[src/rtl/snes_poller_if.sv]
// Bus bundle between the game-pad poller and its consumer.
// The master side is the poller: it drives the pad protocol lines and the published button words.
interface snes_poller_if #(
   parameter int NUM_CH   = 1,
   parameter int NUM_BITS = 12
);
   logic                         enable;
   logic [NUM_CH-1:0]            serial_data;
   logic                         snes_clk;
   logic                         data_latch;
   logic [NUM_CH*NUM_BITS-1:0]   buttons;
   logic [NUM_CH*NUM_BITS-1:0]   pressed;
   logic [NUM_CH*NUM_BITS-1:0]   released;
   logic                         valid;

   modport master (
      input  enable, serial_data,
      output snes_clk, data_latch, buttons, pressed, released, valid
   );

   modport slave (
      output enable, serial_data,
      input  snes_clk, data_latch, buttons, pressed, released, valid
   );
endinterface

[src/rtl/snes_poller.sv]
// Serial game-pad poller: generates the shared latch/clock pad protocol, shifts in NUM_CH pads
// in parallel and publishes active-high button words with pressed/released edges.
module snes_poller #(
   parameter int CLK_DIV     = 21,
   parameter int NUM_BITS    = 12,
   parameter int NUM_CH      = 1,
   parameter int LATCH_TICKS = 2,
   parameter int POLL_TICKS  = 16000
) (
   input logic           clk,
   input logic           reset,
   snes_poller_if.master bus
);
   localparam int W  = NUM_CH * NUM_BITS;
   localparam int DW = (CLK_DIV > 1) ? $clog2(CLK_DIV) : 1;
   localparam int IW = $clog2(POLL_TICKS + 1);
   localparam int BW = (NUM_BITS > 1) ? $clog2(NUM_BITS) : 1;
   localparam int LW = (LATCH_TICKS > 1) ? $clog2(LATCH_TICKS) : 1;

   typedef enum logic [1:0] {S_IDLE, S_LATCH, S_SHIFT, S_DONE} state_t;

   state_t          r_state, w_state_nxt;
   logic [DW-1:0]   r_div;
   logic [IW-1:0]   r_idle, w_idle_nxt;
   logic [LW-1:0]   r_lcnt, w_lcnt_nxt;
   logic [BW-1:0]   r_bit, w_bit_nxt;
   logic            r_phase, w_phase_nxt;
   logic [W-1:0]    r_shift, w_shift_nxt;
   logic            r_sclk, w_sclk_nxt;
   logic            r_latch, w_latch_nxt;
   logic [W-1:0]    r_buttons, r_pressed, r_released;
   logic            r_valid;
   logic            w_tick, w_upd;

   assign w_tick = (r_div == DW'(CLK_DIV - 1));

   always_comb begin
      w_state_nxt = r_state;
      w_idle_nxt  = r_idle;
      w_lcnt_nxt  = r_lcnt;
      w_bit_nxt   = r_bit;
      w_phase_nxt = r_phase;
      w_shift_nxt = r_shift;
      w_sclk_nxt  = r_sclk;
      w_latch_nxt = 1'b0;
      w_upd       = 1'b0;
      case (r_state)
         S_IDLE: begin
            w_sclk_nxt = 1'b1;
            if (w_tick) begin
               // Once the poll interval has elapsed the count saturates until enable allows a frame.
               if (r_idle >= IW'(POLL_TICKS - 1)) begin
                  if (bus.enable) begin
                     w_state_nxt = S_LATCH;
                     w_idle_nxt  = '0;
                     w_lcnt_nxt  = '0;
                     w_latch_nxt = 1'b1;
                  end else begin
                     w_idle_nxt  = IW'(POLL_TICKS);
                  end
               end else begin
                  w_idle_nxt = r_idle + IW'(1);
               end
            end
         end
         S_LATCH: begin
            w_latch_nxt = 1'b1;
            if (w_tick) begin
               if (r_lcnt == LW'(LATCH_TICKS - 1)) begin
                  w_state_nxt = S_SHIFT;
                  w_latch_nxt = 1'b0;
                  w_bit_nxt   = '0;
                  w_phase_nxt = 1'b0;
               end else begin
                  w_lcnt_nxt = r_lcnt + LW'(1);
               end
            end
         end
         S_SHIFT: begin
            if (w_tick) begin
               if (!r_phase) begin
                  for (int unsigned c = 0; c < NUM_CH; c++)
                     w_shift_nxt[c*NUM_BITS + int'(r_bit)] = bus.serial_data[c];
                  w_sclk_nxt  = 1'b0;
                  w_phase_nxt = 1'b1;
               end else begin
                  w_sclk_nxt = 1'b1;
                  if (r_bit == BW'(NUM_BITS - 1)) begin
                     w_state_nxt = S_DONE;
                  end else begin
                     w_bit_nxt   = r_bit + BW'(1);
                     w_phase_nxt = 1'b0;
                  end
               end
            end
         end
         S_DONE: begin
            w_upd       = 1'b1;
            w_state_nxt = S_IDLE;
            w_idle_nxt  = '0;
         end
         default: w_state_nxt = S_IDLE;
      endcase
   end

   always_ff @(posedge clk or posedge reset) begin
      if (reset) begin
         r_state <= S_IDLE;
         r_div   <= '0;
         r_idle  <= '0;
         r_lcnt  <= '0;
         r_bit   <= '0;
         r_phase <= 1'b0;
         r_shift <= '0;
         r_sclk  <= 1'b1;
         r_latch <= 1'b0;
      end else begin
         // The divider holds during the single DONE cycle so each frame adds exactly one clk.
         if (r_state != S_DONE)
            r_div <= w_tick ? '0 : r_div + DW'(1);
         r_state <= w_state_nxt;
         r_idle  <= w_idle_nxt;
         r_lcnt  <= w_lcnt_nxt;
         r_bit   <= w_bit_nxt;
         r_phase <= w_phase_nxt;
         r_shift <= w_shift_nxt;
         r_sclk  <= w_sclk_nxt;
         r_latch <= w_latch_nxt;
      end
   end

   always_ff @(posedge clk or posedge reset) begin
      if (reset) begin
         r_buttons  <= '0;
         r_pressed  <= '0;
         r_released <= '0;
         r_valid    <= 1'b0;
      end else begin
         r_valid <= w_upd;
         if (w_upd) begin
            r_buttons  <= ~r_shift;
            r_pressed  <= ~r_shift & ~r_buttons;
            r_released <= r_shift & r_buttons;
         end
      end
   end

   assign bus.snes_clk   = r_sclk;
   assign bus.data_latch = r_latch;
   assign bus.buttons    = r_buttons;
   assign bus.pressed    = r_pressed;
   assign bus.released   = r_released;
   assign bus.valid      = r_valid;
endmodule

[src/flat_wrapper.sv]
// flat-port wrapper written by rule: the top's interface ports become plain ports
module snes_poller_flat 
#(
   parameter int CLK_DIV     = 21,
   parameter int NUM_BITS    = 12,
   parameter int NUM_CH      = 1,
   parameter int LATCH_TICKS = 2,
   parameter int POLL_TICKS  = 16000
)
  (clk, reset, bus_enable, bus_serial_data, bus_snes_clk, bus_data_latch, bus_buttons, bus_pressed, bus_released, bus_valid);
  snes_poller_if #(.NUM_CH(NUM_CH), .NUM_BITS(NUM_BITS)) bus_i ();
  input logic clk;
  input logic reset;
  input wire logic [$bits(bus_i.enable)-1:0] bus_enable;
  input wire logic [$bits(bus_i.serial_data)-1:0] bus_serial_data;
  output wire logic [$bits(bus_i.snes_clk)-1:0] bus_snes_clk;
  output wire logic [$bits(bus_i.data_latch)-1:0] bus_data_latch;
  output wire logic [$bits(bus_i.buttons)-1:0] bus_buttons;
  output wire logic [$bits(bus_i.pressed)-1:0] bus_pressed;
  output wire logic [$bits(bus_i.released)-1:0] bus_released;
  output wire logic [$bits(bus_i.valid)-1:0] bus_valid;
  assign bus_i.enable = bus_enable;
  assign bus_i.serial_data = bus_serial_data;
  assign bus_snes_clk = bus_i.snes_clk;
  assign bus_data_latch = bus_i.data_latch;
  assign bus_buttons = bus_i.buttons;
  assign bus_pressed = bus_i.pressed;
  assign bus_released = bus_i.released;
  assign bus_valid = bus_i.valid;
  snes_poller #(.CLK_DIV(CLK_DIV), .NUM_BITS(NUM_BITS), .NUM_CH(NUM_CH), .LATCH_TICKS(LATCH_TICKS), .POLL_TICKS(POLL_TICKS)) u_core (.clk(clk), .reset(reset), .bus(bus_i));
endmodule
[config.mk]
export PLATFORM = ihp-sg13g2
export DESIGN_NAME = snes_poller_flat
export DESIGN_NICKNAME = d
export VERILOG_FILES = /design/src/rtl/snes_poller_if.sv /design/src/rtl/snes_poller.sv /design/src/flat_wrapper.sv
export SDC_FILE = /design/constraint.sdc
export NUM_CORES = 1
export LEC_CHECK = 0
export BUFFER_PORTS_ARGS = -buffer_cell sg13g2_buf_2
export CORE_AREA = 20 20 131 178
export CTS_BUF_LIST = sg13g2_buf_16
export CTS_CLUSTER_DIAMETER = 30
export DETAILED_ROUTE_END_ITERATION = 7
export DIE_AREA = 0 0 151 198
export GPL_TIMING_DRIVEN = 0
export PLACE_DENSITY = 0.64
export SLEW_MARGIN = 0
export SYNTH_ARGS = -nofsm -noshare
export SYNTH_HDL_FRONTEND = slang
export SYNTH_SLANG_ARGS = --single-unit
[constraint.sdc]
create_clock -name clk -period 2.4 [get_ports clk]
set_clock_uncertainty 0.2 [all_clocks]
set_input_delay 0.24 -clock clk [delete_from_list [all_inputs] [get_ports clk]]
set_output_delay 0.24 -clock clk [all_outputs]
set_load 0.02 [all_outputs]
==> impl_metrics.env, run 1 <==
export IMPL_synth_top_flop_cell="dfrbpq_1"
export IMPL_nWellTaps=0
export IMPL_min_to="u_core.r_shift[9]"
export IMPL_yosysTopAreaCell="dfrbpq_1"
export IMPL_dr_wl_metal3_um=5130
export IMPL_cp_top_family="buffers and inverters"
export IMPL_final_cell_mix="dfrbpq_1, o21ai_1, buf_2"
export IMPL_holdPathStages=2
export IMPL_stdcell_count=468
export IMPL_fin_setup_tns_ns=0
export IMPL_min_period_ns=1.92
export IMPL_htree_levels=4
export IMPL_worstPathRequired_ns=2.28
export IMPL_hold_path_class="input port to flop"
export IMPL_syn_area_um2=6700
export IMPL_antenna_found_initial=0
export IMPL_crit_chain="buf_1, buf_1, nand2_1, inv_1, buf_2, buf_1, buf_2, buf_1, o21ai_1"
export IMPL_coreArea_um2=17100
export IMPL_relSlewSlack_pct=84.8
export IMPL_track_usage_pct=6.27
export IMPL_power_density_nw_per_um2=396
export IMPL_pin_count=43
export IMPL_worstPathArrival_ns=1.81
export IMPL_post_cts_setup_buffers=0
export IMPL_clkSinkCount=78
export IMPL_syn_inst=378
export IMPL_vias=3033
export IMPL_wl_metal2_um=7660
export IMPL_cp_num_buf_inv=7
export IMPL_insertion_delay_ns=0.21
export IMPL_fp_row_count=41
export IMPL_dieHeight_um=198
export IMPL_rr_worst_depth=9
export IMPL_max_freq_mhz=520
export IMPL_io_buffers=42
export IMPL_grt_pass1_vias=3108
export IMPL_finalCritPeriodShare_pct=80.1
export IMPL_critPathMaxFanout=8
export IMPL_first_iter_violations=163
export IMPL_drc_errors=0
export IMPL_critPathSlowestCell="buf_1"
export IMPL_clockRootBuffer="buf_16"
export IMPL_holdBufCountCts=0
export IMPL_syn_avg_cell_area_um2=17.7
export IMPL_via_per_inst=6.48
export IMPL_synth_nets=382
export IMPL_drive_above_1_share_pct=15.6
export IMPL_die_area_um2=29900
export IMPL_slowest_delay_ns=0.22
export IMPL_drv_fanout=1
export IMPL_routed_wl_um=13000
export IMPL_antenna_cells=0
export IMPL_reg2reg_slack_ns=0.48
export IMPL_leakage_nw=614
export IMPL_endpoint_kind="flop"
export IMPL_status="finished, violations left"
export IMPL_dp_cells=449
export IMPL_drtAntennaViolNets=0
export IMPL_hp_start="bus_serial_data"
export IMPL_worstSetupPathDepth=9
export IMPL_seq_area_frac_synth_pct=57.0
export IMPL_worst_pin_slew_ns=0.381
export IMPL_grt_max_degree=17
export IMPL_overflow=0
export IMPL_yosys_warnings=1
export IMPL_hold_viol_final=0
export IMPL_critPathLaunchType="flop"
export IMPL_synth_area_top_cells="dfrbpq_1, o21ai_1, nand3_1, nand2_1, mux2_1"
export IMPL_top_layer="Metal4"
export IMPL_clk_pin_slew_ns=0.02
export IMPL_grt_first_pass_wirelength_um=20900
export IMPL_violations="max-fanout violations"
export IMPL_worstReg2RegStart="u_core.r_state[1]"
export IMPL_dr_pass1_iters=4
export IMPL_wl_metal4_um=168
export IMPL_final_common_cell="dfrbpq_1"
export IMPL_hpwl_um=9800
export IMPL_setup_viol=0
export IMPL_maxCapViolCount=0
export IMPL_gp_congestion=0.472
export IMPL_timing_rr_end="u_core.bus.released[6]"
export IMPL_wl_per_cell_um=27.7
export IMPL_drv_slew=0
export IMPL_cts_tree="done"
export IMPL_initial_core_util_pct=39.2
export IMPL_synth_top_area_share_pct=57.0
export IMPL_cpMostUsedCell="buf_1"
export IMPL_grt_setup_unrepaired="false"
export IMPL_cts_buffer_depth=2
export IMPL_ir_worst_vdd_v=0.00468
export IMPL_ys_types=31
export IMPL_area_growth_pct=20.5
export IMPL_critPathKind="flop to flop"
export IMPL_numCtsBuffers=17
export IMPL_ys_ff_latch=78
export IMPL_cts_resized=0
export IMPL_nets=472
export IMPL_die_x_um=151
## final cells by class
type                       count  area [um2]
buffer                        16         134
clock buffer                  17         771
clock inverter                 2        10.9
fill                         993        9040
inverter                      23         125
multi-input combinational    261        2620
sequential                    78        3820
timing repair buffer          71         591
## flip-flops by register name, summed over array words and instances, names as in the netlist
name,cells
u_core.r_idle,14
u_core.bus.valid,1
u_core.bus.snes_clk,1
u_core.r_phase,1
u_core.r_div,5
u_core.r_shift,12
u_core.bus.buttons,12
u_core.bus.released,12
u_core.r_lcnt,1
u_core.bus.pressed,12
u_core.bus.data_latch,1
u_core.r_state,2
u_core.r_bit,4
## metrics by stage
| step | power, mW | utilization, % | hold WS (ns) | instance area [um2] | worst slack (ns) |
|---|---|---|---|---|---|
| final | 3.20 | 47.2 | 0.0346 | 8070 | 0.477 |
| after CTS | 3.21 | 47.2 | 0.0169 | 8070 | 0.449 |
| after detailed placement | 1.77 | 42.6 | 0.0848 | 7290 | 0.445 |
| after global placement | 1.77 | 41.4 | 0.0823 | 7080 | -0.188 |
| after global routing | 3.27 | 47.2 | 0.0283 | 8070 | 0.306 |
| after floorplan | 1.76 | - | 0.0646 | 6700 | 0.398 |
## routing by layer
metal / GRT usage (%) / vias up
Metal5: 0 / -
Metal4: 0 / 0
Metal3: 8.89 / 45
Metal2: 17.0 / 1401
Metal1: - / 1587
## worst max-delay path by stage
| stage | from | to | slack, ns |
|---|---|---|---|
| global placement | reset | u_core.r_idle[0] | -0.19 |
| floorplan | reset | u_core.bus.buttons[0] | 0.40 |
| finish | u_core.r_state[1] | u_core.bus.released[6] | 0.48 |
| global route | u_core.r_state[1] | u_core.bus.released[6] | 0.31 |
| detailed placement | u_core.r_state[1] | u_core.bus.released[6] | 0.45 |
| CTS | u_core.r_state[1] | u_core.bus.released[6] | 0.45 |
## where the power goes
part / switching [mW] / internal (mW)
logic: 0.0216 / 0.00544
clock network: 0.413 / 1.02
registers: 0.000536 / 1.73
total: 0.435 / 2.76
## cells in the mapped netlist (all sizes together) (7+ instances only)
cell type	count
dfrbpq	78
o21ai	49
nand2	43
nand3	36
nor3	26
inv	23
buf	16
a21oi	14
mux2	14
a21o	12
nand4	10
nor2	9
a22oi	8
nor4	8
nand2b	7
## logic make-up after synthesis
group           Yosys count  share of synthesized area, %
simple gates            161                          22.5
xor+xnor                  2                         0.433
flops                    78                          57.0
buf+inv                  39                          3.87
compound gates           84                          12.4
mux                      14                          3.79
Note: power is estimated with default switching activity, not from simulation.
==> run 2, diff against run 1 <==
clock period = 1.9 ns   (was 2.4 ns; I/O delays follow)
==> run 2 against run 1 <==
Against the previous run: the flow still finishes with violations (max-fanout violations); first-iteration DRC count up 39%; global-route usage about the same; worst hold slack better by 0.017 ns; critical endpoint is now u_core.r_shift[0].
==> impl_metrics.env, run 2 (same netlist as run 1, synthesis figures left out) <==
export IMPL_nets=474
export IMPL_htree_levels=4
export IMPL_final_cell_mix="dfrbpq_1, o21ai_1, buf_2"
export IMPL_finalWorstSetupSlack_ns=0.127
export IMPL_routed_wl_um=13100
export IMPL_critPathLaunchType="flop"
export IMPL_violations="max-fanout violations"
export IMPL_critPathSlowestCell="nor4_2"
export IMPL_die_x_um=151
export IMPL_clockRootBuffer="buf_16"
export IMPL_vias=3087
export IMPL_drv_slew=0
export IMPL_power_density_nw_per_um2=499
export IMPL_grt_max_degree=17
export IMPL_overflow=0
export IMPL_grtUsagemetal4_pct=0
export IMPL_finalCritPeriodShare_pct=93.3
export IMPL_hold_viol_final=0
export IMPL_antenna_found_initial=0
export IMPL_numCtsBuffers=17
export IMPL_slowest_delay_ns=0.19
export IMPL_via_per_inst=6.57
export IMPL_drv_fanout=1
export IMPL_power_mw=4.04
export IMPL_grt_setup_unrepaired="false"
export IMPL_hold_path_class="input port to flop"
export IMPL_clk_pin_slew_ns=0.02
export IMPL_setup_viol=0
export IMPL_grt_use_metal2_pct=17.3
export IMPL_min_period_ns=1.77
export IMPL_relSlewSlack_pct=84.5
export IMPL_leakage_nw=610
export IMPL_nWellTaps=0
export IMPL_initial_core_util_pct=39.2
export IMPL_area_growth_pct=21.0
export IMPL_grt_pass1_vias=3092
export IMPL_drive_above_1_share_pct=16.4
export IMPL_coreArea_um2=17100
export IMPL_worstPathRequired_ns=1.80
export IMPL_top_register="u_core.r_idle"
export IMPL_fin_area_um2=8100
export IMPL_worst_pin_slew_ns=0.390
export IMPL_final_common_cell="dfrbpq_1"
export IMPL_ir_worst_vdd_v=0.00436
export IMPL_endpoint_kind="flop"
export IMPL_hpwl_um=9890
export IMPL_max_freq_mhz=564
export IMPL_reg2reg_slack_ns=0.13
export IMPL_maxCapViolCount=0
export IMPL_fillers=1004
export IMPL_cp_top_family="simple AND/OR/NAND/NOR gates"
export IMPL_cp_num_buf_inv=4
export IMPL_dr_pass1_iters=4
export IMPL_first_iter_violations=226
export IMPL_cts_buffer_depth=2
export IMPL_drtAntennaViolNets=0
export IMPL_insertion_delay_ns=0.22
export IMPL_gp_congestion=0.472
export IMPL_dpl_worst_slack_ns=-0.0425
export IMPL_busiest_layer="Metal2"
export IMPL_wl_per_cell_um=27.9
export IMPL_track_usage_pct=6.28
export IMPL_worstPathArrival_ns=1.67
export IMPL_clkSinkCount=78
export IMPL_status="finished, violations left"
export IMPL_cts_tree="done"
export IMPL_placed_area_um2=7290
export IMPL_critPathMaxFanout=8
export IMPL_critPathKind="flop to flop"
export IMPL_fp_row_count=41
export IMPL_pin_count=43
export IMPL_grt_util_metal3_pct=8.72
export IMPL_dieHeight_um=198
export IMPL_largest_reg_flops=14
export IMPL_antenna_cells=0
export IMPL_io_buffers=42
export IMPL_die_area_um2=29900
export IMPL_grt_first_pass_wirelength_um=20700
export IMPL_fin_setup_tns_ns=0
export IMPL_crit_chain="buf_4, buf_1, nand2b_2, nor3_2, nand3_1, buf_4, buf_1, nor4_2, mux2_1"
export IMPL_drc_errors=0
[run 2: changes by cell type in the layout (fill, tap and decap cells not counted)]
cell and delta:
inv_1 -1, inv_2 +1, nand2_1 -1, dlygate4sd3_1 +1, buf_1 -1, buf_2 +2, nand2_2 +1
[run 2: final cells by class]
type | count | area [um2] | share of cell area, %
plain buffers | 16 | 134 | 1.66
clock buffers | 17 | 771 | 9.51
clock inverters | 2 | 10.9 | 0.134
inverters | 23 | 127 | 1.57
multi-input cells | 261 | 2620 | 32.3
flip-flops and latches | 78 | 3820 | 47.1
repair buffers | 73 | 619 | 7.63
[run 2: path summary, 6_finish.rpt]
check | start | endpoint | depth (start not counted)
max reg2reg | u_core.r_div[0] | u_core.r_shift[0] | 9
min reg2reg | u_core.bus.released[9] | u_core.bus.released[9] | 2
min in group asynchronous | reset | u_core.r_lcnt | 3
max | u_core.r_div[0] | u_core.r_shift[0] | 9
max in group asynchronous | reset | u_core.bus.pressed[2] | 5
min | bus_enable | u_core.r_idle[7] | 4
[run 2: tightest hold or removal path, delay by kind of cell]
| family | cells | cell delay, ns |
|---|---|---|
| simple gates | 1 | 0.05 |
| buf+inv | 1 | 0.07 |
| compound gates | 2 | 0.11 |
[run 2: power breakdown]
group	total [mW]	internal [mW]	switching, mW
combinational	0.0358	0.00804	0.0277
clock	1.82	1.29	0.528
sequential	2.19	2.19	0.000611
[run 2: repair_timing]
action	CTS	global route
hold buffers	1	0
pin swaps	0	1
endpoints found under the setup margin	8	15
gates resized for setup	1	2
setup buffers	0	1
hold endpoints to repair	2	0
[run 2: layer usage]
layer,vias to the layer above,routed length (um)
Metal2,1426,7350
Metal3,77,5180
Metal4,0,585
Metal5,-,0
Metal1,1584,-
[run 2: per-stage QoR]
stage | cells | hold WS [ns] | util [%]
after global routing | 470 | 0.0701 | 47.4
after global placement | 420 | 0.0812 | 41.4
after CTS | 469 | 0.0369 | 47.3
after detailed placement | 449 | 0.0894 | 42.6
final | 470 | 0.0520 | 47.4
after floorplan | 378 | 0.0646 | -
==> run 3, diff against run 2 <==
==> constraint.sdc (replaced) <==
create_clock -name clk -period 1.9 [get_ports clk]
set_clock_uncertainty 0.2 [all_clocks]
set_input_delay 0.095 -clock clk [delete_from_list [all_inputs] [get_ports clk]]
set_output_delay 0.095 -clock clk [all_outputs]
set_load 0.02 [all_outputs]
==> run 3 against run 2 <==
Against the previous run: non-clock buffer count rose by 1; sequential power about the same; critical path depth is the same; the run still ends with max-fanout violations unresolved; worst setup slack improved by 0.0027 ns; final area grew 0.18%; first-iteration DRC count decreased by 12%; clock power about the same; sequential cell count is the same; fmax increased by 0.15%; register-to-register slack is essentially flat.
==> impl_metrics.env, run 3 (same netlist as run 1, synthesis figures left out) <==
export IMPL_via_per_inst=6.47
export IMPL_max_freq_mhz=565
export IMPL_htree_levels=4
export IMPL_relSlewSlack_pct=84.5
export IMPL_antenna_found_initial=0
export IMPL_fillers=992
export IMPL_grt_pass1_vias=3126
export IMPL_cp_top_family="simple AND/OR/NAND/NOR gates"
export IMPL_top_register="u_core.r_idle"
export IMPL_numCtsBuffers=17
export IMPL_power_density_nw_per_um2=498
export IMPL_die_x_um=151
export IMPL_largest_reg_flops=14
export IMPL_worstPathArrival_ns=1.66
export IMPL_fin_area_um2=8120
export IMPL_initial_core_util_pct=39.2
export IMPL_worst_pin_slew_ns=0.388
export IMPL_overflow=0
export IMPL_clkSinkCount=78
export IMPL_status="finished, violations left"
export IMPL_reg2reg_slack_ns=0.13
export IMPL_grt_max_degree=17
export IMPL_final_common_cell="dfrbpq_1"
export IMPL_cp_num_buf_inv=4
export IMPL_critPathMaxFanout=8
export IMPL_antenna_cells=0
export IMPL_cts_tree="done"
export IMPL_worstReg2RegStart="u_core.r_div[0]"
export IMPL_critPathSlowestCell="nor4_2"
export IMPL_drv_fanout=1
export IMPL_leakage_nw=612
export IMPL_gp_congestion=0.472
export IMPL_hold_ws_ns=0.0628
export IMPL_hold_viol_final=0
export IMPL_die_area_um2=29900
export IMPL_track_usage_pct=6.27
export IMPL_drtAntennaViolNets=0
export IMPL_dr_pass1_iters=4
export IMPL_first_iter_violations=199
export IMPL_drive_above_1_share_pct=16.1
export IMPL_critPathLaunchType="flop"
export IMPL_drv_slew=0
export IMPL_slowest_delay_ns=0.19
export IMPL_routed_wl_um=13000
export IMPL_clk_pin_slew_ns=0.02
export IMPL_nWellTaps=0
export IMPL_placed_area_um2=7290
export IMPL_area_growth_pct=21.2
export IMPL_setup_viol=0
export IMPL_violations="max-fanout violations"
export IMPL_min_period_ns=1.77
export IMPL_worstPathRequired_ns=1.79
export IMPL_critPathKind="flop to flop"
export IMPL_wl_per_cell_um=27.6
export IMPL_io_buffers=42
export IMPL_crit_chain="buf_4, buf_1, nand2b_2, nor3_2, nand3_1, buf_4, buf_1, nor4_2, mux2_1"
export IMPL_dieHeight_um=198
export IMPL_grt_first_pass_wirelength_um=20900
export IMPL_rr_worst_depth=9
export IMPL_ir_worst_vdd_v=0.00591
export IMPL_cts_buffer_depth=2
export IMPL_clockRootBuffer="buf_16"
export IMPL_hpwl_um=9800
export IMPL_coreArea_um2=17100
export IMPL_multi_input_area_um2=2620
export IMPL_endpoint_kind="flop"
export IMPL_vias=3049
export IMPL_area_sequential_um2=3820
export IMPL_timing_rr_end="u_core.r_shift[0]"
export IMPL_finalCritPeriodShare_pct=93.2
export IMPL_hold_path_class="input port to async pin"
export IMPL_nets=475
export IMPL_final_cell_mix="dfrbpq_1, o21ai_1, buf_2"
export IMPL_fp_row_count=41
export IMPL_drc_errors=0
export IMPL_maxCapViolCount=0
export IMPL_grt_setup_unrepaired="false"
export IMPL_pin_count=43
export IMPL_insertion_delay_ns=0.21
export IMPL_fin_util_pct=47.5
export IMPL_power_mw=4.04
==> run 3: area by class of cell <==
type,count,area share (%)
clock inverters,2,0.134
multi-input cells,261,32.3
flip-flops and latches,78,47.1
plain buffers,16,1.65
inverters,23,1.54
repair buffers,74,7.82
clock buffers,17,9.50
==> run 3: report_power, final <==
group	total [mW]	internal [mW]	switching, mW
Clock	1.82	1.29	0.524
Sequential	2.19	2.19	0.000712
Combinational	0.0368	0.00907	0.0277
Total	4.04	3.49	0.552
==> run 3: how the worst max path moves through the flow <==
stage                      start                      to  cells past startpoint
6_report         u_core.r_div[0]       u_core.r_shift[0]                      9
5_1_grt          u_core.r_div[0]       u_core.r_shift[0]                      9
4_1_cts        u_core.r_state[1]  u_core.bus.released[6]                      9
3_5_place_dp   u_core.r_state[1]  u_core.bus.released[6]                      9
3_3_place_gp               reset        u_core.r_idle[0]                      2
2_1_floorplan              reset   u_core.bus.buttons[0]                      1
==> run 3: metal layers <==
metal   wire length [um]  global-route usage (%)
Metal5                 0                       0
Metal4               157                       0
Metal3              5150                    8.89
Metal2              7720                    17.0
==> run 3: repair_timing <==
action                                 4_1_cts  5_1_grt
hold buffers                                 2        0
resized for setup                            1        2
setup buffers                                0        1
setup endpoints to repair                    8       11
pin swaps                                    0        1
endpoints found under the hold margin        7        0
==> run 3: worst min-delay path, cell delays in order <==
cell   delay, ns
buf_2       0.06
inv_1       0.06
buf_1       0.14
==> run 3: metrics by stage <==
step	TNS [ns]	cells	setup WS [ns]
2_1_floorplan	0	378	0.0426
3_3_place_gp	-40.96	420	-0.543
3_5_place_dp	-0.365	449	-0.0545
4_1_cts	0	470	0.0424
5_1_grt	0	471	0.0292
6_report	0	471	0.129
